This design was run with modified .lib files in place of the original ASAP7 PDK's. Gate delays, capacitances and power were changed (see the excerpt below), so these are not the results of the original ASAP7. The PDK's .lef, .gds and wire RC files are unchanged.

## config.mk

```make
export PLATFORM = asap7
export DESIGN_NAME = charge_session_counter
export DESIGN_NICKNAME = d
export VERILOG_FILES = /design/src/rtl/charge_session_counter_pkg.sv /design/src/rtl/charge_session_counter.sv
export SDC_FILE = /design/constraint.sdc
export NUM_CORES = 1
export LEC_CHECK = 0
export BUFFER_PORTS_ARGS = -buffer_cell BUFx4_ASAP7_75t_R
export CORE_ASPECT_RATIO = 0.7
export CORE_UTILIZATION = 55
export CORNER = TC
export CTS_CLUSTER_SIZE = 16
export DETAILED_ROUTE_END_ITERATION = 12
export HOLD_SLACK_MARGIN = 2.0
export PLACE_DENSITY = 0.82
export SYNTH_ARGS = -nofsm -noshare
export SYNTH_HDL_FRONTEND = slang
export SYNTH_SLANG_ARGS = --single-unit
export TC_NLDM_LIB_FILES = /design/modified/asap7sc7p5t_AO_RVT_TT_nldm_211120.lib /design/modified/asap7sc7p5t_INVBUF_RVT_TT_nldm_220122.lib /design/modified/asap7sc7p5t_OA_RVT_TT_nldm_211120.lib /design/modified/asap7sc7p5t_SIMPLE_RVT_TT_nldm_211120.lib /design/modified/asap7sc7p5t_SEQ_RVT_TT_nldm_220123.lib
```

## constraint.sdc

```tcl
# times in ps, capacitances in fF
create_clock -name Clock -period 270 [get_ports Clock]
set_clock_uncertainty 10 [all_clocks]
set_input_delay 27 -clock Clock [delete_from_list [all_inputs] [get_ports Clock]]
set_output_delay 27 -clock Clock [all_outputs]
set_load 0.5 [all_outputs]
```

## src/rtl/charge_session_counter_pkg.sv

```systemverilog
// Shared constants for the charge session counter: state encoding, legal
// per-Tick rates and the default saturation level.
package charge_session_counter_pkg;

  typedef enum logic [1:0] {
    ST_IDLE     = 2'd0,
    ST_CHARGING = 2'd1,
    ST_DONE     = 2'd2,
    ST_BAD      = 2'd3
  } state_e;

  localparam logic [3:0] RATE_SLOW = 4'd1;
  localparam logic [3:0] RATE_FAST = 4'd5;

  localparam int MAX_LEVEL_DEFAULT = 100;

  function automatic logic rate_legal(input logic [3:0] rate);
    return (rate == RATE_SLOW) || (rate == RATE_FAST);
  endfunction

endpackage

```

## src/rtl/charge_session_counter.sv

```systemverilog
// Charge session counter: a timed session that accumulates a latched per-Tick
// rate into a saturating level, ending on timeout, full charge or user Stop.
module charge_session_counter
  import charge_session_counter_pkg::*;
#(
  parameter int MAX_LEVEL = MAX_LEVEL_DEFAULT
) (
  input  logic        Clock,
  input  logic        ResetN,
  input  logic        CounterEnable,
  input  logic [3:0]  CounterInput,
  input  logic        Start,
  input  logic        Stop,
  input  logic [11:0] SessionTime,
  input  logic        Tick,
  output logic [11:0] PresentTime,
  output logic [7:0]  ChargeLevel,
  output logic [1:0]  State,
  output logic        Busy,
  output logic        Done,
  output logic        Reject
);

  localparam logic [8:0] LP_MAX9 = 9'(MAX_LEVEL);
  localparam logic [7:0] LP_MAX8 = 8'(MAX_LEVEL);

  state_e      r_state;
  logic [11:0] r_time;
  logic [7:0]  r_level;
  logic [3:0]  r_rate;
  logic        r_busy;
  logic        r_done;
  logic        r_reject;

  state_e      w_state_nxt;
  logic [11:0] w_time_nxt;
  logic [11:0] w_time_dec;
  logic [7:0]  w_level_nxt;
  logic [7:0]  w_level_sat;
  logic [8:0]  w_sum;
  logic [3:0]  w_rate_nxt;
  logic        w_reject_nxt;
  logic        w_accept;

  always_ff @(posedge Clock or negedge ResetN) begin
    if (!ResetN) begin
      r_state <= ST_IDLE;
    end else begin
      r_state <= w_state_nxt;
    end
  end

  always_comb begin
    w_state_nxt  = r_state;
    w_time_nxt   = r_time;
    w_level_nxt  = r_level;
    w_rate_nxt   = r_rate;
    w_reject_nxt = 1'b0;
    w_sum        = {1'b0, r_level} + {5'b0, r_rate};
    w_level_sat  = (w_sum >= LP_MAX9) ? LP_MAX8 : w_sum[7:0];
    w_time_dec   = r_time - 12'd1;
    w_accept     = (CounterEnable == 1'b1) && rate_legal(CounterInput) &&
                   (SessionTime != 12'd0);
    case (r_state)
      ST_IDLE: begin
        if (Start) begin
          if (w_accept) begin
            w_state_nxt = ST_CHARGING;
            w_time_nxt  = SessionTime;
            w_level_nxt = 8'd0;
            w_rate_nxt  = CounterInput;
          end else begin
            w_reject_nxt = 1'b1;
          end
        end
      end
      ST_CHARGING: begin
        // Stop wins over a coincident Tick: the session ends with no update.
        if (Stop) begin
          w_state_nxt = ST_DONE;
          w_time_nxt  = 12'd0;
        end else if (Tick) begin
          w_level_nxt = w_level_sat;
          if ((w_time_dec == 12'd0) || (w_level_sat == LP_MAX8)) begin
            w_state_nxt = ST_DONE;
            w_time_nxt  = 12'd0;
          end else begin
            w_time_nxt = w_time_dec;
          end
        end
      end
      ST_DONE: begin
        w_state_nxt = ST_IDLE;
      end
      default: begin
        w_state_nxt = ST_IDLE;
        w_time_nxt  = 12'd0;
      end
    endcase
  end

  always_ff @(posedge Clock or negedge ResetN) begin
    if (!ResetN) begin
      r_time   <= 12'd0;
      r_level  <= 8'd0;
      r_rate   <= 4'd0;
      r_busy   <= 1'b0;
      r_done   <= 1'b0;
      r_reject <= 1'b0;
    end else begin
      r_time   <= w_time_nxt;
      r_level  <= w_level_nxt;
      r_rate   <= w_rate_nxt;
      r_busy   <= (w_state_nxt == ST_CHARGING);
      r_done   <= (w_state_nxt == ST_DONE);
      r_reject <= w_reject_nxt;
    end
  end

  assign PresentTime = r_time;
  assign ChargeLevel = r_level;
  assign State       = r_state;
  assign Busy        = r_busy;
  assign Done        = r_done;
  assign Reject      = r_reject;

endmodule

```

## asap7_excerpts/config.mk

```make
# Some lines of asap7/config.mk
# A value set with ?= is a default, which the design's own settings replace.
export DONT_USE_CELLS          = *x1p*_ASAP7* *xp*_ASAP7*
export DONT_USE_CELLS          += SDF* ICG*
export PLACE_DENSITY ?= 0.60
export MIN_ROUTING_LAYER       ?= M2
export MIN_CLK_ROUTING_LAYER   ?= M4
export MAX_ROUTING_LAYER       ?= M7
```

## asap7_excerpts/tech.lef

```lef
# Some lines of asap7/lef/asap7_tech_1x_201209.lef
LAYER M1
  TYPE ROUTING ;
  DIRECTION VERTICAL ;
  PITCH 0.036 ;
  WIDTH 0.018 ;
END M1
LAYER M2
  TYPE ROUTING ;
  DIRECTION HORIZONTAL ;
  WIDTH 0.018 ;
  PITCH 0.045 0.036 ;
END M2
LAYER M3
  TYPE ROUTING ;
  DIRECTION VERTICAL ;
  PITCH 0.036 ;
  WIDTH 0.018 ;
END M3
LAYER M4
  TYPE ROUTING ;
  DIRECTION HORIZONTAL ;
  PITCH 0.048 ;
  WIDTH 0.024 ;
END M4
LAYER M5
  TYPE ROUTING ;
  DIRECTION VERTICAL ;
  PITCH 0.048 ;
  WIDTH 0.024 ;
END M5
LAYER M6
  TYPE ROUTING ;
  DIRECTION HORIZONTAL ;
  PITCH 0.064 ;
  WIDTH 0.032 ;
END M6
LAYER M7
  TYPE ROUTING ;
  DIRECTION VERTICAL ;
  PITCH 0.064 ;
  WIDTH 0.032 ;
  TYPE ROUTING ;
  DIRECTION VERTICAL ;
END M7
# Some lines of asap7/lef/asap7sc7p5t_28_R_1x_220121a.lef
SITE asap7sc7p5t
  CLASS CORE ;
  SIZE 0.054 BY 0.270 ;
END asap7sc7p5t
```

## asap7_excerpts/setRC.tcl

```tcl
# Some lines of asap7/setRC.tcl
# Resistance in kohm and capacitance in fF, per um of wire. Final timing uses extracted values instead.
set_layer_rc -layer M2 -resistance 4.62311E-02 -capacitance 1.84542E-01
set_layer_rc -layer M3 -resistance 3.63251E-02 -capacitance 1.53955E-01
set_layer_rc -layer M4 -resistance 2.03083E-02 -capacitance 1.89434E-01
set_layer_rc -layer M5 -resistance 1.93005E-02 -capacitance 1.71593E-01
set_layer_rc -layer M6 -resistance 1.18619E-02 -capacitance 1.76146E-01
set_layer_rc -layer M7 -resistance 1.25311E-02 -capacitance 1.47030E-01
set_wire_rc -signal -resistance 3.23151E-02 -capacitance 1.73323E-01
set_wire_rc -clock -resistance 5.13971E-02 -capacitance 1.44549E-01
```

## asap7_excerpts/modified/cells.lib

```liberty
/* modified .lib (not the original values) */
/* An excerpt, not the whole library; the values are the modified ones that the flow read. It holds,
   for a selection of cell families, the type with the most instances after synthesis of run 1. It
   also covers part of the worst setup path after synthesis of run 1. Delay tables are given for
   some arcs of that path, cut to the rows and columns near its slews and loads. Where several
   tables fit an arc's edges, the slowest sets its delay; tables that set no delay on this path are
   left out. Further tables are examples, with their first few index points only. All files have the
   units and conditions of the first. Other cells, attributes and tables are omitted. */
/* /design/modified/asap7sc7p5t_AO_RVT_TT_nldm_211120.lib (modified) */
library (asap7sc7p5t_AO_RVT_TT_nldm_211120) {
  delay_model : table_lookup;
  capacitive_load_unit (1,ff);
  leakage_power_unit : "1pW";
  time_unit : "1ps";
  voltage_unit : "1V";
  nom_voltage : 0.7;
  lu_table_template (delay_template_7x7_x1) {
    variable_1 : input_net_transition;
    variable_2 : total_output_net_capacitance;
  }
  power_lut_template (power_template_7x7_x1) {
    variable_1 : input_transition_time;
    variable_2 : total_output_net_capacitance;
  }
  cell (AO21x1_ASAP7_75t_R) {
    area : 0.08748;
    leakage_power () {
      value : 240.239;
    }
    pin (Y) {
      direction : output;
      function : "(A1 * A2) + (B)";
      max_capacitance : 46.08;
      internal_power () {
        related_pin : "B";
        when : "(!A1 * !A2)";
        rise_power (power_template_7x7_x1) {
          index_1 ("5, 10");
          index_2 ("0.72, 1.44");
          values ( \
            "0.109158, 0.113536", \
            "0.104665, 0.108796" \
          );
        }
      }
    }
    pin (A1) {
      direction : input;
      capacitance : 0.544905;
    }
    pin (A2) {
      direction : input;
      capacitance : 0.55862;
    }
    pin (B) {
      direction : input;
      capacitance : 0.559322;
    }
  }
  cell (AO31x2_ASAP7_75t_R) {
    area : 0.23328;
    pin (Y) {
      direction : output;
      function : "(A1 * A2 * A3) + (B)";
      max_capacitance : 92.16;
      timing () {
        related_pin : "A1";
        timing_sense : positive_unate;
        timing_type : combinational;
        cell_rise (delay_template_7x7_x1) {
          index_1 ("5, 10, 20");
          index_2 ("1.44, 2.88, 5.76, 11.52");
          values ( \
            "11.5223, 13.5783, 17.1404, 23.747", \
            "12.2765, 14.3283, 17.8903, 24.4997", \
            "13.9552, 16.0047, 19.5619, 26.1699" \
          );
        }
      }
    }
    pin (A1) {
      direction : input;
      capacitance : 1.08541;
    }
    pin (A2) {
      direction : input;
      capacitance : 1.01032;
    }
    pin (A3) {
      direction : input;
      capacitance : 1.00024;
    }
    pin (B) {
      direction : input;
      capacitance : 0.893539;
    }
  }
}
/* /design/modified/asap7sc7p5t_INVBUF_RVT_TT_nldm_220122.lib (modified) */
library (asap7sc7p5t_INVBUF_RVT_TT_nldm_211120) {
  lu_table_template (delay_template_7x7_x1) {
    variable_1 : input_net_transition;
    variable_2 : total_output_net_capacitance;
  }
  power_lut_template (power_template_7x7_x1) {
    variable_1 : input_transition_time;
    variable_2 : total_output_net_capacitance;
  }
  cell (BUFx2_ASAP7_75t_R) {
    area : 0.0729;
    leakage_power () {
      value : 185.539;
    }
    pin (Y) {
      direction : output;
      function : "A";
      max_capacitance : 92.16;
      timing () {
        related_pin : "A";
        timing_sense : positive_unate;
        timing_type : combinational;
        cell_rise (delay_template_7x7_x1) {
          index_1 ("5, 10");
          index_2 ("1.44, 2.88");
          values ( \
            "10.2835, 12.2968", \
            "11.3629, 13.334" \
          );
        }
      }
    }
    pin (A) {
      direction : input;
      capacitance : 0.507565;
    }
  }
  cell (INVx1_ASAP7_75t_R) {
    area : 0.04374;
    leakage_power () {
      value : 60.3674;
    }
    pin (Y) {
      direction : output;
      function : "!A";
      max_capacitance : 46.08;
      timing () {
        related_pin : "A";
        timing_sense : negative_unate;
        timing_type : combinational;
        cell_rise (delay_template_7x7_x1) {
          index_1 ("5, 10, 20");
          index_2 ("0.72, 1.44, 2.88");
          values ( \
            "4.3515, 6.19999, 9.81256", \
            "5.4806, 7.31802, 10.9071", \
            "7.30372, 9.61922, 13.3337" \
          );
        }
      }
      internal_power () {
        related_pin : "A";
        rise_power (power_template_7x7_x1) {
          index_1 ("5, 10, 20");
          index_2 ("0.72, 1.44");
          values ( \
            "0.154402, 0.158441", \
            "0.147621, 0.151432", \
            "0.145244, 0.147653" \
          );
        }
      }
    }
    pin (A) {
      direction : input;
      capacitance : 0.756312;
    }
  }
}
/* /design/modified/asap7sc7p5t_OA_RVT_TT_nldm_211120.lib (modified) */
library (asap7sc7p5t_OA_RVT_TT_nldm_211120) {
  lu_table_template (delay_template_7x7_x1) {
    variable_1 : input_net_transition;
    variable_2 : total_output_net_capacitance;
  }
  cell (OA21x2_ASAP7_75t_R) {
    area : 0.10206;
    leakage_power () {
      value : 270.289;
    }
    pin (Y) {
      direction : output;
      function : "(A1 * B) + (A2 * B)";
      max_capacitance : 92.16;
    }
    pin (A1) {
      direction : input;
      capacitance : 0.587965;
    }
    pin (A2) {
      direction : input;
      capacitance : 0.619984;
    }
    pin (B) {
      direction : input;
      capacitance : 0.607013;
    }
  }
  cell (OA22x2_ASAP7_75t_R) {
    area : 0.1458;
    pin (Y) {
      direction : output;
      function : "(A1 * B1) + (A1 * B2) + (A2 * B1) + (A2 * B2)";
      max_capacitance : 92.16;
      timing () {
        related_pin : "B1";
        timing_sense : positive_unate;
        timing_type : combinational;
        when : "(A1 * !A2 * !B2)";
        cell_rise (delay_template_7x7_x1) {
          index_1 ("10, 20");
          index_2 ("1.44, 2.88");
          values ( \
            "17.5, 20.2316", \
            "19.2818, 22.0069" \
          );
        }
      }
    }
    pin (A1) {
      direction : input;
      capacitance : 0.580069;
    }
    pin (A2) {
      direction : input;
      capacitance : 0.621015;
    }
    pin (B1) {
      direction : input;
      capacitance : 0.530161;
    }
    pin (B2) {
      direction : input;
      capacitance : 0.587939;
    }
  }
}
/* /design/modified/asap7sc7p5t_SIMPLE_RVT_TT_nldm_211120.lib (modified) */
library (asap7sc7p5t_SIMPLE_RVT_TT_nldm_211120) {
  lu_table_template (delay_template_7x7_x1) {
    variable_1 : input_net_transition;
    variable_2 : total_output_net_capacitance;
  }
  cell (AND3x1_ASAP7_75t_R) {
    area : 0.08748;
    leakage_power () {
      value : 112.851;
    }
    pin (Y) {
      direction : output;
      function : "(A * B * C)";
      max_capacitance : 46.08;
    }
    pin (A) {
      direction : input;
      capacitance : 0.731296;
    }
    pin (B) {
      direction : input;
      capacitance : 0.685739;
    }
    pin (C) {
      direction : input;
      capacitance : 0.68484;
    }
  }
  cell (AND5x1_ASAP7_75t_R) {
    area : 0.11664;
    pin (Y) {
      direction : output;
      function : "(A * B * C * D * E)";
      max_capacitance : 368.64;
      timing () {
        related_pin : "C";
        timing_sense : positive_unate;
        timing_type : combinational;
        cell_rise (delay_template_7x7_x1) {
          index_1 ("10, 20, 40");
          index_2 ("5.76, 11.52");
          values ( \
            "49.323, 68.6257", \
            "50.9148, 70.214", \
            "53.8713, 73.1886" \
          );
        }
      }
    }
    pin (A) {
      direction : input;
      capacitance : 0.639163;
    }
    pin (B) {
      direction : input;
      capacitance : 0.579901;
    }
    pin (C) {
      direction : input;
      capacitance : 0.57875;
    }
    pin (D) {
      direction : input;
      capacitance : 0.580535;
    }
    pin (E) {
      direction : input;
      capacitance : 0.62623;
    }
  }
  cell (FAx1_ASAP7_75t_R) {
    area : 0.20412;
    pin (CON) {
      direction : output;
      function : "(!A * !B) + (!A * !CI) + (!B * !CI)";
      max_capacitance : 46.08;
      timing () {
        related_pin : "CI";
        timing_sense : negative_unate;
        timing_type : combinational;
        when : "(!A * B)";
        cell_rise (delay_template_7x7_x1) {
          index_1 ("10, 20, 40");
          index_2 ("2.88, 5.76");
          values ( \
            "20.5195, 33.079", \
            "22.2187, 34.7561", \
            "25.8523, 38.3105" \
          );
        }
      }
    }
    pin (SN) {
      direction : output;
      function : "(A * B * !CI) + (A * !B * CI) + (!A * B * CI) + (!A * !B * !CI)";
      max_capacitance : 46.08;
    }
    pin (A) {
      direction : input;
      capacitance : 2.42986;
    }
    pin (B) {
      direction : input;
      capacitance : 2.65562;
    }
    pin (CI) {
      direction : input;
      capacitance : 1.98763;
    }
  }
  cell (MAJx2_ASAP7_75t_R) {
    area : 0.13122;
    leakage_power () {
      value : 395.248;
    }
    pin (Y) {
      direction : output;
      function : "(A * B) + (A * C) + (B * C)";
      max_capacitance : 92.16;
    }
    pin (A) {
      direction : input;
      capacitance : 0.794832;
    }
    pin (B) {
      direction : input;
      capacitance : 1.49985;
    }
    pin (C) {
      direction : input;
      capacitance : 1.27548;
    }
  }
  cell (NAND2x1_ASAP7_75t_R) {
    area : 0.08748;
    leakage_power () {
      value : 97.622;
    }
    pin (Y) {
      direction : output;
      function : "(!A) + (!B)";
      max_capacitance : 46.08;
      timing () {
        related_pin : "A";
        timing_sense : negative_unate;
        timing_type : combinational;
        cell_rise (delay_template_7x7_x1) {
          index_1 ("5, 10");
          index_2 ("0.72, 1.44");
          values ( \
            "9.23562, 11.8738", \
            "10.7623, 13.4871" \
          );
        }
      }
    }
    pin (A) {
      direction : input;
      capacitance : 0.960478;
    }
    pin (B) {
      direction : input;
      capacitance : 0.960621;
    }
  }
  cell (NOR2x1_ASAP7_75t_R) {
    area : 0.08748;
    leakage_power () {
      value : 85.3453;
    }
    pin (Y) {
      direction : output;
      function : "(!A * !B)";
      max_capacitance : 46.08;
      timing () {
        related_pin : "B";
        timing_sense : negative_unate;
        timing_type : combinational;
        cell_fall (delay_template_7x7_x1) {
          index_1 ("20, 40");
          index_2 ("1.44, 2.88");
          values ( \
            "12.3123, 16.4896", \
            "16.2468, 21.7496" \
          );
        }
      }
    }
    pin (A) {
      direction : input;
      capacitance : 1.04141;
    }
    pin (B) {
      direction : input;
      capacitance : 1.05787;
    }
  }
  cell (OR3x1_ASAP7_75t_R) {
    area : 0.08748;
    leakage_power () {
      value : 101.75;
    }
    pin (Y) {
      direction : output;
      function : "(A) + (B) + (C)";
      max_capacitance : 46.08;
      timing () {
        related_pin : "A";
        timing_sense : positive_unate;
        timing_type : combinational;
        cell_rise (delay_template_7x7_x1) {
          index_1 ("5, 10, 20");
          index_2 ("0.72, 1.44, 2.88");
          values ( \
            "8.7811, 10.8009, 14.6393", \
            "9.88706, 11.903, 15.7475", \
            "11.7846, 13.8054, 17.6541" \
          );
        }
      }
    }
    pin (A) {
      direction : input;
      capacitance : 0.526443;
    }
    pin (B) {
      direction : input;
      capacitance : 0.492225;
    }
    pin (C) {
      direction : input;
      capacitance : 0.49248;
    }
  }
  cell (TIEHIx1_ASAP7_75t_R) {
    area : 0.04374;
    leakage_power () {
      value : 0.89437;
    }
    pin (H) {
      direction : output;
      function : "1";
    }
  }
  cell (XNOR2x2_ASAP7_75t_R) {
    area : 0.16038;
    leakage_power () {
      value : 447.055;
    }
    pin (Y) {
      direction : output;
      function : "(A * B) + (!A * !B)";
      max_capacitance : 92.16;
      timing () {
        related_pin : "B";
        timing_sense : negative_unate;
        timing_type : combinational;
        when : "!A";
        cell_fall (delay_template_7x7_x1) {
          index_1 ("20, 40, 80");
          index_2 ("1.44, 2.88");
          values ( \
            "22.9429, 25.1298", \
            "25.2971, 27.4811", \
            "28.6747, 30.8429" \
          );
        }
      }
    }
    pin (A) {
      direction : input;
      capacitance : 0.982382;
    }
    pin (B) {
      direction : input;
      capacitance : 0.949751;
    }
  }
}
/* /design/modified/asap7sc7p5t_SEQ_RVT_TT_nldm_220123.lib (modified) */
library (asap7sc7p5t_SEQ_RVT_TT_nldm_220123) {
  lu_table_template (delay_template_7x7) {
    variable_1 : input_net_transition;
    variable_2 : total_output_net_capacitance;
  }
  power_lut_template (passive_power_template_7x1) {
    variable_1 : input_transition_time;
  }
  cell (DFFASRHQNx1_ASAP7_75t_R) {
    area : 0.37908;
    leakage_power () {
      value : 354.923;
    }
    pin (QN) {
      direction : output;
      function : "IQN";
      max_capacitance : 46.08;
      timing () {
        related_pin : "CLK";
        timing_sense : non_unate;
        timing_type : rising_edge;
        cell_rise (delay_template_7x7) {
          index_1 ("5, 10");
          index_2 ("2.88, 5.76");
          values ( \
            "50.7012, 61.7048", \
            "52.0497, 63.054" \
          );
        }
      }
    }
    pin (CLK) {
      direction : input;
      capacitance : 0.578624;
      internal_power () {
        when : "(!D * !RESETN * !SETN * !QN)";
        rise_power (passive_power_template_7x1) {
          index_1 ("5, 10, 20");
          values ( \
            "0.309736, 0.306365, 0.300704" \
          );
        }
      }
    }
    pin (D) {
      direction : input;
      capacitance : 0.702099;
    }
    pin (RESETN) {
      direction : input;
      capacitance : 0.924737;
    }
    pin (SETN) {
      direction : input;
      capacitance : 1.34931;
    }
    ff (IQN,IQNN) {
      clear : "!SETN";
      clocked_on : "CLK";
      next_state : "!D";
      preset : "!RESETN";
    }
  }
}
```

# results with the modified .lib
==> Cells and area after synthesis of run 1, for the excerpt's cell types <==
{ "synth_cell_usage": {"columns": ["cell_type", "count", "total_area_um2"], "rows": [
  ["INVx1", 35, 1.531],
  ["DFFASRHQNx1", 26, 9.856],
  ["AO21x1", 20, 1.750],
  ["BUFx2", 18, 1.312],
  ["AND3x1", 11, 0.962],
  ["OR3x1", 8, 0.700],
  ["NOR2x1", 7, 0.612],
  ["XNOR2x2", 6, 0.962],
  ["OA21x2", 5, 0.510],
  ["NAND2x1", 5, 0.437],
  ["OA22x2", 4, 0.583],
  ["MAJx2", 2, 0.262],
  ["AND5x1", 2, 0.233],
  ["AO31x2", 1, 0.233],
  ["FAx1", 1, 0.204],
  ["TIEHIx1", 1, 0.044],
  ["other types (18)", 58, 6.751],
  ["total", 210, 26.944]
]} }

==> Worst setup path after synthesis of run 1, arc by arc <==
No wires, ideal clock.
{ "synth_launch": {"path_type": "flip-flop to flip-flop", "launch_clock_arrival_ps": 0.0} }
{ "synth_arcs": {"columns": ["cell_type", "pins", "edge_in_out", "in_slew_ps", "load_cap_fF", "arc_delay_ps", "t_out_ps"], "rows": [
  ["DFFASRHQNx1", "CLK to QN", "rise to rise", 0.0, 4.07, 53.9, 53.9],
  ["NOR2x1", "B to Y", "rise to fall", 38.4, 1.99, 18.0, 71.9],
  ["FAx1", "CI to CON", "fall to rise", 19.6, 3.53, 25.0, 96.9],
  ["XNOR2x2", "B to Y", "rise to fall", 43.8, 0.84, 24.7, 121.6],
  ["XNOR2x2", "B to Y", "fall to rise", 6.0, 1.68, 17.4, 139.0],
  ["OA21x2", "B to Y", "rise to rise", 8.2, 1.07, 16.0, 155.0],
  ["AO31x2", "A1 to Y", "rise to rise", 8.3, 4.32, 15.9, 170.8],
  ["AND5x1", "C to Y", "rise to rise", 14.1, 0.53, 32.5, 203.3],
  ["OA22x2", "B1 to Y", "rise to rise", 12.5, 0.70, 16.5, 219.8]
]} }
{ "synth_capture": {"arrival_ps": 219.8, "required_ps": 245.6, "slack_ps": 25.7} }

# results with the modified .lib
==> metrics, run 1 <==
total global routing overflow=0; Critical Path AT=~270 ps; Tot Pwr=about 520 µW; GRT Total Usage=9.06%; CP max-delay cell=DFFASRHQNx1; HPWL Detailed=480 µm; overall die area=approximately 81 µm²; crit-path max FO=14; #FFs+latches synth=26; row cnt=21; drt first pass iters=3; Root Driver=BUFx2; Wirelength per Cell=1.83 µm; Req. time, crit path=between 200 and 300 ps; Die Width=about 10 µm; slowest cell delay on critical path=58 ps; Std-Cell Core Area=roughly 47 µm²; synth cell count leaders=35 x INVx1, 26 x DFFASRHQNx1, 20 x AO21x1; largest cells by area after synthesis=DFFASRHQNx1 37%, AO21x1 6.5%, INVx1 5.7%; Post-Route WL=589 µm; die height=slightly below 8 µm; status=finished, final reports clean; fin. max-slew vios=0; CP dominant cell by count=OA22x2; RSZ-0062 raised after global routing=false; Area after DPL=about 33 µm²; async set-reset flop share out of synthesis=100%; TritonCTS clock tree=built; peak supply drop=~0.0047 V; cts repair resizes=0; setup ws final=roughly 11 ps; post-route setup TNS=0 ps; synth unique cells=34; DP Worst Slack=between 15 and 20 ps; Crit Reg-Reg Startpoint=ChargeLevel[1]; Port Buffers=45; initial core utilization=a little under three fifths; Clock Sinks=26; synth warn=1; Least-Margin Pin Slew=between 80 and 90 ps; HP Class=in -> reg; Final min period=about 260 ps; CP Cell Sequence=INVx1 -> FAx1 -> OA22x2 -> AO221x1 -> OA21x2 -> AO31x2 -> AND5x1 -> OA22x2; Lkg Pwr=0.0365 µW; cell taking the most area after synthesis=DFFASRHQNx1; number of I/O pins=47; Post-Syn Area per Cell=0.128 µm²; htree depth=1; vias in the first global route=2052; Seq/Total Area, Yosys=between 30% and 40%; Vias=about 2200; HP Start=CounterInput[2]; CP Launch Point=ChargeLevel[1]; Crit path max-delay family=compound AO/OA/AOI/OAI gates; fin nets=a little over 300; register clock-pin slew on the reported worst setup and hold paths=roughly 29 ps; Fillers=~290; largest net degree at the start of global routing=27; most common cell in the synthesized netlist=INVx1; endpoint class of the critical path=flop; CTS Buf Count=3; DR iter-0 viols=between 50 and 60; Routability Congestion=about 0.54; Mapped Cells=210; area share of the largest cell type after synthesis=36.6%; crit path kind=reg -> reg; Setup-failing EPs final=0; DR vias/cell=6.95; Final period util=95.7%; share of cells above drive strength 1=a little over a third; top_reg_cell synth=DFFASRHQNx1; P&R area growth vs syn=26.2%; Antenna Nets Post-Route=0; Skew-Pair Late Insertion Delay=~31 ps; Final Cell Area=~34 µm²; Slew HR=72.8%; Hold Slack=about 5 ps; Pwr Density=15300 nW/µm²; Syn Std Cell Area=about 27 µm²; Setup crit start kind=flop; clock tree buffer depth=2; first-pass GRT wire length=943 µm; Max Cap Violations=0; antenna cell count=0; Final Hold Vio Count=0; WP buf/inv=1; DR DRC count=0; fmax=3870 MHz
where the power goes:
group	switching, µW	internal (µW)
clock network	37.5	13.0
registers	42.2	160
logic	102	165
worst paths after layout:
| path | endpoint | slack [ps] | depth (start not counted) |
|---|---|---|---|
| min reg2reg | ChargeLevel[1] | 39 | 1 |
| max reg2reg | PresentTime[8] | 11 | 8 |
| max | PresentTime[8] | 11 | 8 |
| min in group asynchronous | PresentTime[3] | 12 | 3 |
| max in group asynchronous | ChargeLevel[0] | 212 | 3 |
| min | r_rate[2] | 5 | 3 |
layout make-up:
| class | count | area [µm²] | share of cell area, % |
|---|---|---|---|
| inverters | 35 | 1.53 | 4.50 |
| tie cells | 27 | 1.18 | 3.47 |
| multi-input cells | 129 | 14.2 | 41.6 |
| flip-flops and latches | 26 | 9.86 | 29.0 |
| repair buffers | 60 | 5.83 | 17.2 |
| clock buffers | 3 | 0.219 | 0.643 |
| well taps | 42 | 1.22 | 3.60 |
state kept, by name (all words and copies together), names as in the netlist:
| register | count |
|---|---|
| Reject | 1 |
| ChargeLevel | 7 |
| Busy | 1 |
| PresentTime | 12 |
| r_rate | 4 |
| Done | 1 |
logic make-up (layout without fill, tap and decap cells):
group	Yosys count	count (layout)	share of synthesized area, %
adders and majority gates	3	3	1.73
and+or+nand+nor	58	58	20.2
DFF	26	26	36.6
buffers and inverters	53	98	10.6
AOI/OAI and AO/OA	59	59	25.1
xor gates and xnor gates	9	9	5.47
other	2	27	0.325
per-stage QoR:
| stage | std cells | utilization [%] |
|---|---|---|
| after floorplan | 235 | - |
| after global placement | 314 | 70.9 |
| after detailed placement | 314 | 70.9 |
| after CTS | 322 | 72.1 |
| after global routing | 322 | 72.1 |
| final | 322 | 72.1 |
cells in the final DEF, fill, tap and decap left out, types with 3 or more instances in the layout:
master / count
BUFx4: 45
XNOR2x2: 6
AND3x1: 11
BUFx2: 8
AO21x1: 20
OA22x2: 4
TIEHIx1: 26
AOI21x1: 3
AO32x1: 10
AND2x2: 8
AND4x1: 8
AND4x2: 3
OA21x2: 5
OR3x1: 8
NAND2x1: 5
DFFASRHQNx1: 26
AO22x1: 7
NOR2x1: 7
OR4x1: 3
BUFx3: 10
INVx1: 35
OA211x2: 4
worst min-delay path: stages:
cell,delay [ps]
BUFx2,9
BUFx4,14
AO21x1,11
routing by layer:
| layer | up-vias | global-route usage (%) | wire (µm) | share of wire (%) |
|---|---|---|---|---|
| M7 | - | 0 | 0 | 0 |
| M6 | 0 | 0 | 0 | 0 |
| M5 | 0 | 1.48 | 21 | 3.6 |
| M4 | 28 | 4.26 | 96 | 16 |
| M3 | 193 | 16.5 | 245 | 42 |
| M2 | 1174 | 22.2 | 225 | 38 |
| M1 | 842 | - | - | - |
what timing repair did:
action | in CTS | in global routing
hold buffers | 5 | 0
setup buffers | 0 | 0
hold endpoints to repair | 29 | 0
(Power assumes the default switching activity.)
==> run 2, diff against run 1 <==
--- a/config.mk
+++ b/config.mk
@@ -7,12 +7,12 @@
 export LEC_CHECK = 0
 export BUFFER_PORTS_ARGS = -buffer_cell BUFx4_ASAP7_75t_R
 export CORE_ASPECT_RATIO = 0.7
-export CORE_UTILIZATION = 55
+export CORE_UTILIZATION = 59
 export CORNER = TC
 export CTS_CLUSTER_SIZE = 16
 export DETAILED_ROUTE_END_ITERATION = 12
 export HOLD_SLACK_MARGIN = 2.0
-export PLACE_DENSITY = 0.82
+export PLACE_DENSITY = 0.86
 export SYNTH_ARGS = -nofsm -noshare
 export SYNTH_HDL_FRONTEND = slang
 export SYNTH_SLANG_ARGS = --single-unit
==> constraint.sdc (replaced) <==
# times in ps, capacitances in fF
create_clock -name Clock -period 299 [get_ports Clock]
set_clock_uncertainty 10 [all_clocks]
set_input_delay 29.9 -clock Clock [delete_from_list [all_inputs] [get_ports Clock]]
set_output_delay 29.9 -clock Clock [all_outputs]
set_load 0.5 [all_outputs]
# results with the modified .lib
==> metrics, run 2 (synthesis gave the netlist of run 1 again) <==
Clock Sinks=26 (unchanged); Lkg Pwr=0.0347 µW (-5.0%); most common cell after layout, fill and taps aside=BUFx4; Std-Cell Core Area=43.4 µm² (-7.9%); first-pass GRT wire length=911 µm (-3.4%); Port Buffers=45 (unchanged); overall die area=77.1 µm² (-5.3%); CTS Buf Count=3 (unchanged); P&R area growth vs syn=23.1%; die height=7.65 µm (-2.6%); vias in the first global route=1990 (-3.0%); largest net degree at the start of global routing=27 (unchanged); Pwr Density=13800 nW/µm² (-9.8%); post-route setup TNS=0 ps (unchanged); Setup-failing EPs final=0 (unchanged); Antenna Nets Post-Route=0 (unchanged); fmax=3730 MHz (-3.7%); Largest register FFs=12 (unchanged); share of cells above drive strength 1=33.9% (-2.1 points); Slew HR=72.6% (-0.21 points); initial core utilization=62.0% (+4.9 points); HPWL Detailed=447 µm (-6.8%); most frequent cells in the layout=45 x BUFx4, 35 x INVx1, 26 x DFFASRHQNx1, 26 x TIEHIx1, 20 x AO21x1; clock tree buffer depth=2 (unchanged); DR DRC count=0 (unchanged); endpoint class of the critical path=flop; DR vias/cell=7.20 (+3.6%); fin. max-slew vios=0 (unchanged); DR iter-0 viols=61 (+5.2%); M2 WL=200 µm (-11%); dpl cells=304 (-3.2%); post-route insts no fill=311 (-3.4%); M3 wire length=246 µm (+0.41%); row cnt=20 (-4.8%); cts repair resizes=0 (unchanged); HP Class=in -> reg; Least-Margin Pin Slew=87.8 ps (+0.673 ps); status=finished, final reports clean; Wirelength per Cell=1.83 µm (about the same); fin nets=296 (-3.0%); total global routing overflow=0 (unchanged); Skew-Pair Late Insertion Delay=32 ps (about the same); M4 WL=99 µm (+3.1%); RSZ-0062 raised after global routing=false; GRT Total Usage=9.23% (+0.16 points); Final period util=89.8% (-6.0 points); Setup crit start kind=flop; Post-Route WL=569 µm (-3.4%); Final min period=268 ps (+9.92 ps); crit-path max FO=15 (+1); Routability Congestion=0.557 (+3.8%); Critical Path AT=278 ps (+11 ps); Req. time, crit path=308 ps (+30 ps); Tot Pwr=458 µW (-12%); Final Hold Vio Count=0 (unchanged); crit path kind=reg -> reg; antenna cell count=0 (unchanged); Vias=2238 (+0.045%); reg2reg setup slack=31 ps (+19 ps); Die Width=10.1 µm (-2.8%); drt first pass iters=4 (+1); htree depth=1 (unchanged); Max Cap Violations=0 (unchanged); number of I/O pins=47 (unchanged); peak supply drop=0.00426 V (-9.9%); register clock-pin slew on the reported worst setup and hold paths=28 ps (about the same); TritonCTS clock tree=built; Root Driver=BUFx2
-- run 2: cell count changes in the layout (fill, tap and decap cells not counted), sizes merged --
| cell | previous run | this run |
|---|---|---|
| BUF | 63 | 54 |
-- run 2: worst paths after layout --
kind | endpoint | startpoint | cells after the start
min in group asynchronous | r_rate[2] | ResetN | 3
setup reg to reg | PresentTime[8] | ChargeLevel[0] | 8
setup / recovery | PresentTime[8] | ChargeLevel[0] | 8
max in group asynchronous | PresentTime[4] | ResetN | 3
hold / removal | Done | Stop | 3
hold reg to reg | ChargeLevel[1] | ChargeLevel[1] | 1
-- run 2: per-stage QoR --
step | worst slack, ps | hold slack (ps) | area, µm² | utilization [%]
global route | 24.3 | 3.54 | 33.2 | 76.3
CTS | 31.5 | 2.68 | 33.1 | 76.2
detailed placement | 36.5 | 26.2 | 32.7 | 75.2
global placement | 39.9 | 26.5 | 32.7 | 75.2
finish | 30.6 | 4.87 | 33.2 | 76.3
floorplan | 54.7 | 3.39 | 28.0 | -
-- run 2: layout make-up --
class / instances / area [µm²]
multi-input cells: 129 / 14.2
fillers: 239 / 10.3
flip-flops and latches: 26 / 9.86
repair buffers: 51 / 5.06
inverters: 35 / 1.53
tie cells: 27 / 1.18
well taps: 40 / 1.17
clock buffers: 3 / 0.219
-- run 2: power by group --
part           internal (µW)  total (µW)  switching [µW]  leakage, µW
Clock                   11.8        45.3            33.5     0.000278
Combinational            141         223            81.2       0.0290
Sequential               144         190            45.4      0.00536
Total                    297         458             160       0.0347
-- run 2: critical path: stages, from the launching register on --
cell and delay [ps]:
DFFASRHQNx1 63, NOR2x1 19, FAx1 27, XNOR2x2 25
XNOR2x2 18, OA21x2 17, AO31x2 23, AND5x1 36
OA22x2 17
-- run 2: routing by layer --
metal	vias up	global-route usage (%)	part of all wire, %
M1	824	-	-
M2	1142	23.2	35
M3	236	16.1	43
M4	36	4.28	17
M5	0	2.08	3.9
M6	0	0	0
M7	-	0	0
-- run 2: timing repair --
| action | 4_1_cts | 5_1_grt |
|---|---|---|
| setup buffers | 0 | 0 |
| hold buffers | 3 | 1 |
| hold endpoints to repair | 27 | 1 |
==> run 3, diff against run 2 <==
--- a/config.mk
+++ b/config.mk
@@ -5,14 +5,15 @@
 export SDC_FILE = /design/constraint.sdc
 export NUM_CORES = 1
 export LEC_CHECK = 0
-export BUFFER_PORTS_ARGS = -buffer_cell BUFx4_ASAP7_75t_R
 export CORE_ASPECT_RATIO = 0.7
-export CORE_UTILIZATION = 59
+export CORE_UTILIZATION = 60
 export CORNER = TC
 export CTS_CLUSTER_SIZE = 16
 export DETAILED_ROUTE_END_ITERATION = 12
+export DONT_BUFFER_PORTS = 1
 export HOLD_SLACK_MARGIN = 2.0
-export PLACE_DENSITY = 0.86
+export PLACE_DENSITY = 0.78
+export SETUP_SLACK_MARGIN = 50.0
 export SYNTH_ARGS = -nofsm -noshare
 export SYNTH_HDL_FRONTEND = slang
 export SYNTH_SLANG_ARGS = --single-unit
# results with the modified .lib
==> metrics, run 3 (synthesis gave the netlist of run 1 again) <==
P_int=266 µW (-11%); die height=7.61 µm (-0.63%); post-route setup TNS=0 ps (unchanged); Crit path max-delay family=flip-flops; row cnt=20 (unchanged); first-pass GRT wire length=955 µm (+4.8%); Skew-Pair Late Insertion Delay=32 ps (about the same); crit-path max FO=6 (-9); Largest register FFs=12 (unchanged); crit path kind=reg -> reg; HPWL Detailed=436 µm (-2.5%); most common cell after layout, fill and taps aside=INVx1; share of cells above drive strength 1=30.2% (-3.8 points); CP Cell Sequence=NOR2x1 -> FAx1 -> BUFx3 -> MAJx2 -> MAJx2 -> XNOR2x2 -> AO31x2 -> AND5x1 -> OA22x2; Tot Pwr=428 µW (-6.4%); Hold Slack=2.96 ps (-1.91 ps); Critical Path AT=254 ps (-24 ps); Sequential Power Share=43.4% (+2.0 points); Lkg Pwr=0.0301 µW (-13%); fmax=4080 MHz (+9.6%); Final Hold Vio Count=0 (unchanged); CP max-delay cell=DFFASRHQNx1; Slew HR=73.1% (+0.54 points); DR iter-0 viols=61 (unchanged); Psw=162 µW (+1.2%); TritonCTS clock tree=built; initial core utilization=62.9% (+0.84 points); most frequent cells in the layout=35 x INVx1, 28 x BUFx2, 26 x DFFASRHQNx1, 26 x TIEHIx1, 20 x AO21x1; register clock-pin slew on the reported worst setup and hold paths=30 ps (about the same); CTS Buf Count=3 (unchanged); fin. max-slew vios=0 (unchanged); Antenna Nets Post-Route=0 (unchanged); Die Width=10.0 µm (-0.67%); Least-Margin Pin Slew=86.1 ps (-1.73 ps); GRT Total Usage=9.72% (+0.49 points); CP dominant cell by count=MAJx2; clock tree buffer depth=2 (unchanged); Final min period=245 ps (-23.6 ps); Reg2Reg Depth=9 (+1); Routability Congestion=0.557 (+0.11%); Area after DPL=28.0 µm² (-14%); status=finished, final reports clean; Vias=2233 (-0.22%); htree depth=1 (unchanged); Pwr Density=13800 nW/µm² (+0.25%); number of I/O pins=47 (unchanged); DP Worst Slack=29.1 ps (-7.41 ps); endpoint class of the critical path=flop; slowest cell delay on critical path=54 ps (-9 ps); Post-Route WL=613 µm (+7.7%); combinational share of power=46.1% (-2.6 points); setup ws final=54.1 ps (+23.6 ps); Req. time, crit path=308 ps (about the same); Final Cell Area=31.0 µm² (-6.6%); Fillers=222 (-7.1%); Std-Cell Core Area=42.9 µm² (-1.3%); clock network power share=10.6% (+0.7 points); Root Driver=BUFx2; drt first pass iters=4 (unchanged); DR DRC count=0 (unchanged); Setup crit start kind=flop; WP depth=9 (+1); Port Buffers=0 (-100%); WP buf/inv=1 (+1); largest net degree at the start of global routing=27 (unchanged); overall die area=76.1 µm² (-1.3%); fin nets=280 (-5.4%); vias in the first global route=1960 (-1.5%); antenna cell count=0 (unchanged); Final period util=81.9% (-7.9 points); sw frac=37.9% (+2.9 points); DR vias/cell=7.57 (+5.2%); Wirelength per Cell=2.08 µm (+14%); total global routing overflow=0 (unchanged); peak supply drop=0.00374 V (-12%); HP Class=in -> async; Clock Sinks=26 (unchanged); Setup-failing EPs final=0 (unchanged); P&R area growth vs syn=14.9%; Max Cap Violations=0 (unchanged); RSZ-0062 raised after global routing=false
run 3: through the flow:
step,util [%],std cells
CTS,71.5,291
global route,72.2,295
global placement,65.3,258
finish,72.2,295
detailed placement,65.3,258
floorplan,-,235
run 3: power groups by stage:
stage / registers, µW / clock network [µW] / logic [µW]
6_report: 186 / 45.2 / 197
5_1_grt: 188 / 48.5 / 204
4_1_cts: 185 / 45.9 / 196
3_5_place_dp: 192 / 0 / 168
3_3_place_gp: 190 / 0 / 165
2_1_floorplan: 177 / 0 / 171
run 3: worst reg2reg max path, delay by kind of cell, from the launching register on:
family | cells | stage delay [ps]
DFF | 1 | 54
and+or+nand+nor | 2 | 52
adders and majority gates | 3 | 49
AOI/OAI and AO/OA | 2 | 34
xor gates and xnor gates | 1 | 20
buffers and inverters | 1 | 15
run 3: repair_timing:
item / 4_1_cts / 5_1_grt
cloned: 1 / 0
endpoints found under the setup margin: 12 / 1
setup buffers: 8 / 0
gates resized for setup: 0 / 1
hold endpoints to repair: 45 / 4
hold buffers: 21 / 4
pin swaps: 2 / 0
run 3: final timing paths:
check,from,end,slack [ps]
min,ResetN,PresentTime[5],3
max reg2reg,ChargeLevel[0],PresentTime[8],54
min reg2reg,ChargeLevel[6],ChargeLevel[5],40
min in group Clock,SessionTime[7],PresentTime[7],5
max,ChargeLevel[0],PresentTime[8],54
max in group asynchronous,ResetN,PresentTime[1],250
run 3: layer usage:
metal	vias to the layer above	routed length, µm	global-route usage (%)
M1	796	-	-
M3	243	270	17.7
M2	1159	198	23.1
M4	35	117	5.28
M7	-	0	0
M6	0	0	0
M5	0	26	1.98
run 3: area by class of cell:
class	instances	area [µm²]	share of cell area [%]
tie cells	27	1.18	3.81
inverters	35	1.53	4.94
well taps	40	1.17	3.77
multi-input cells	130	14.4	46.5
flip-flops and latches	26	9.86	31.8
repair buffers	34	2.61	8.43
clock buffers	3	0.219	0.706
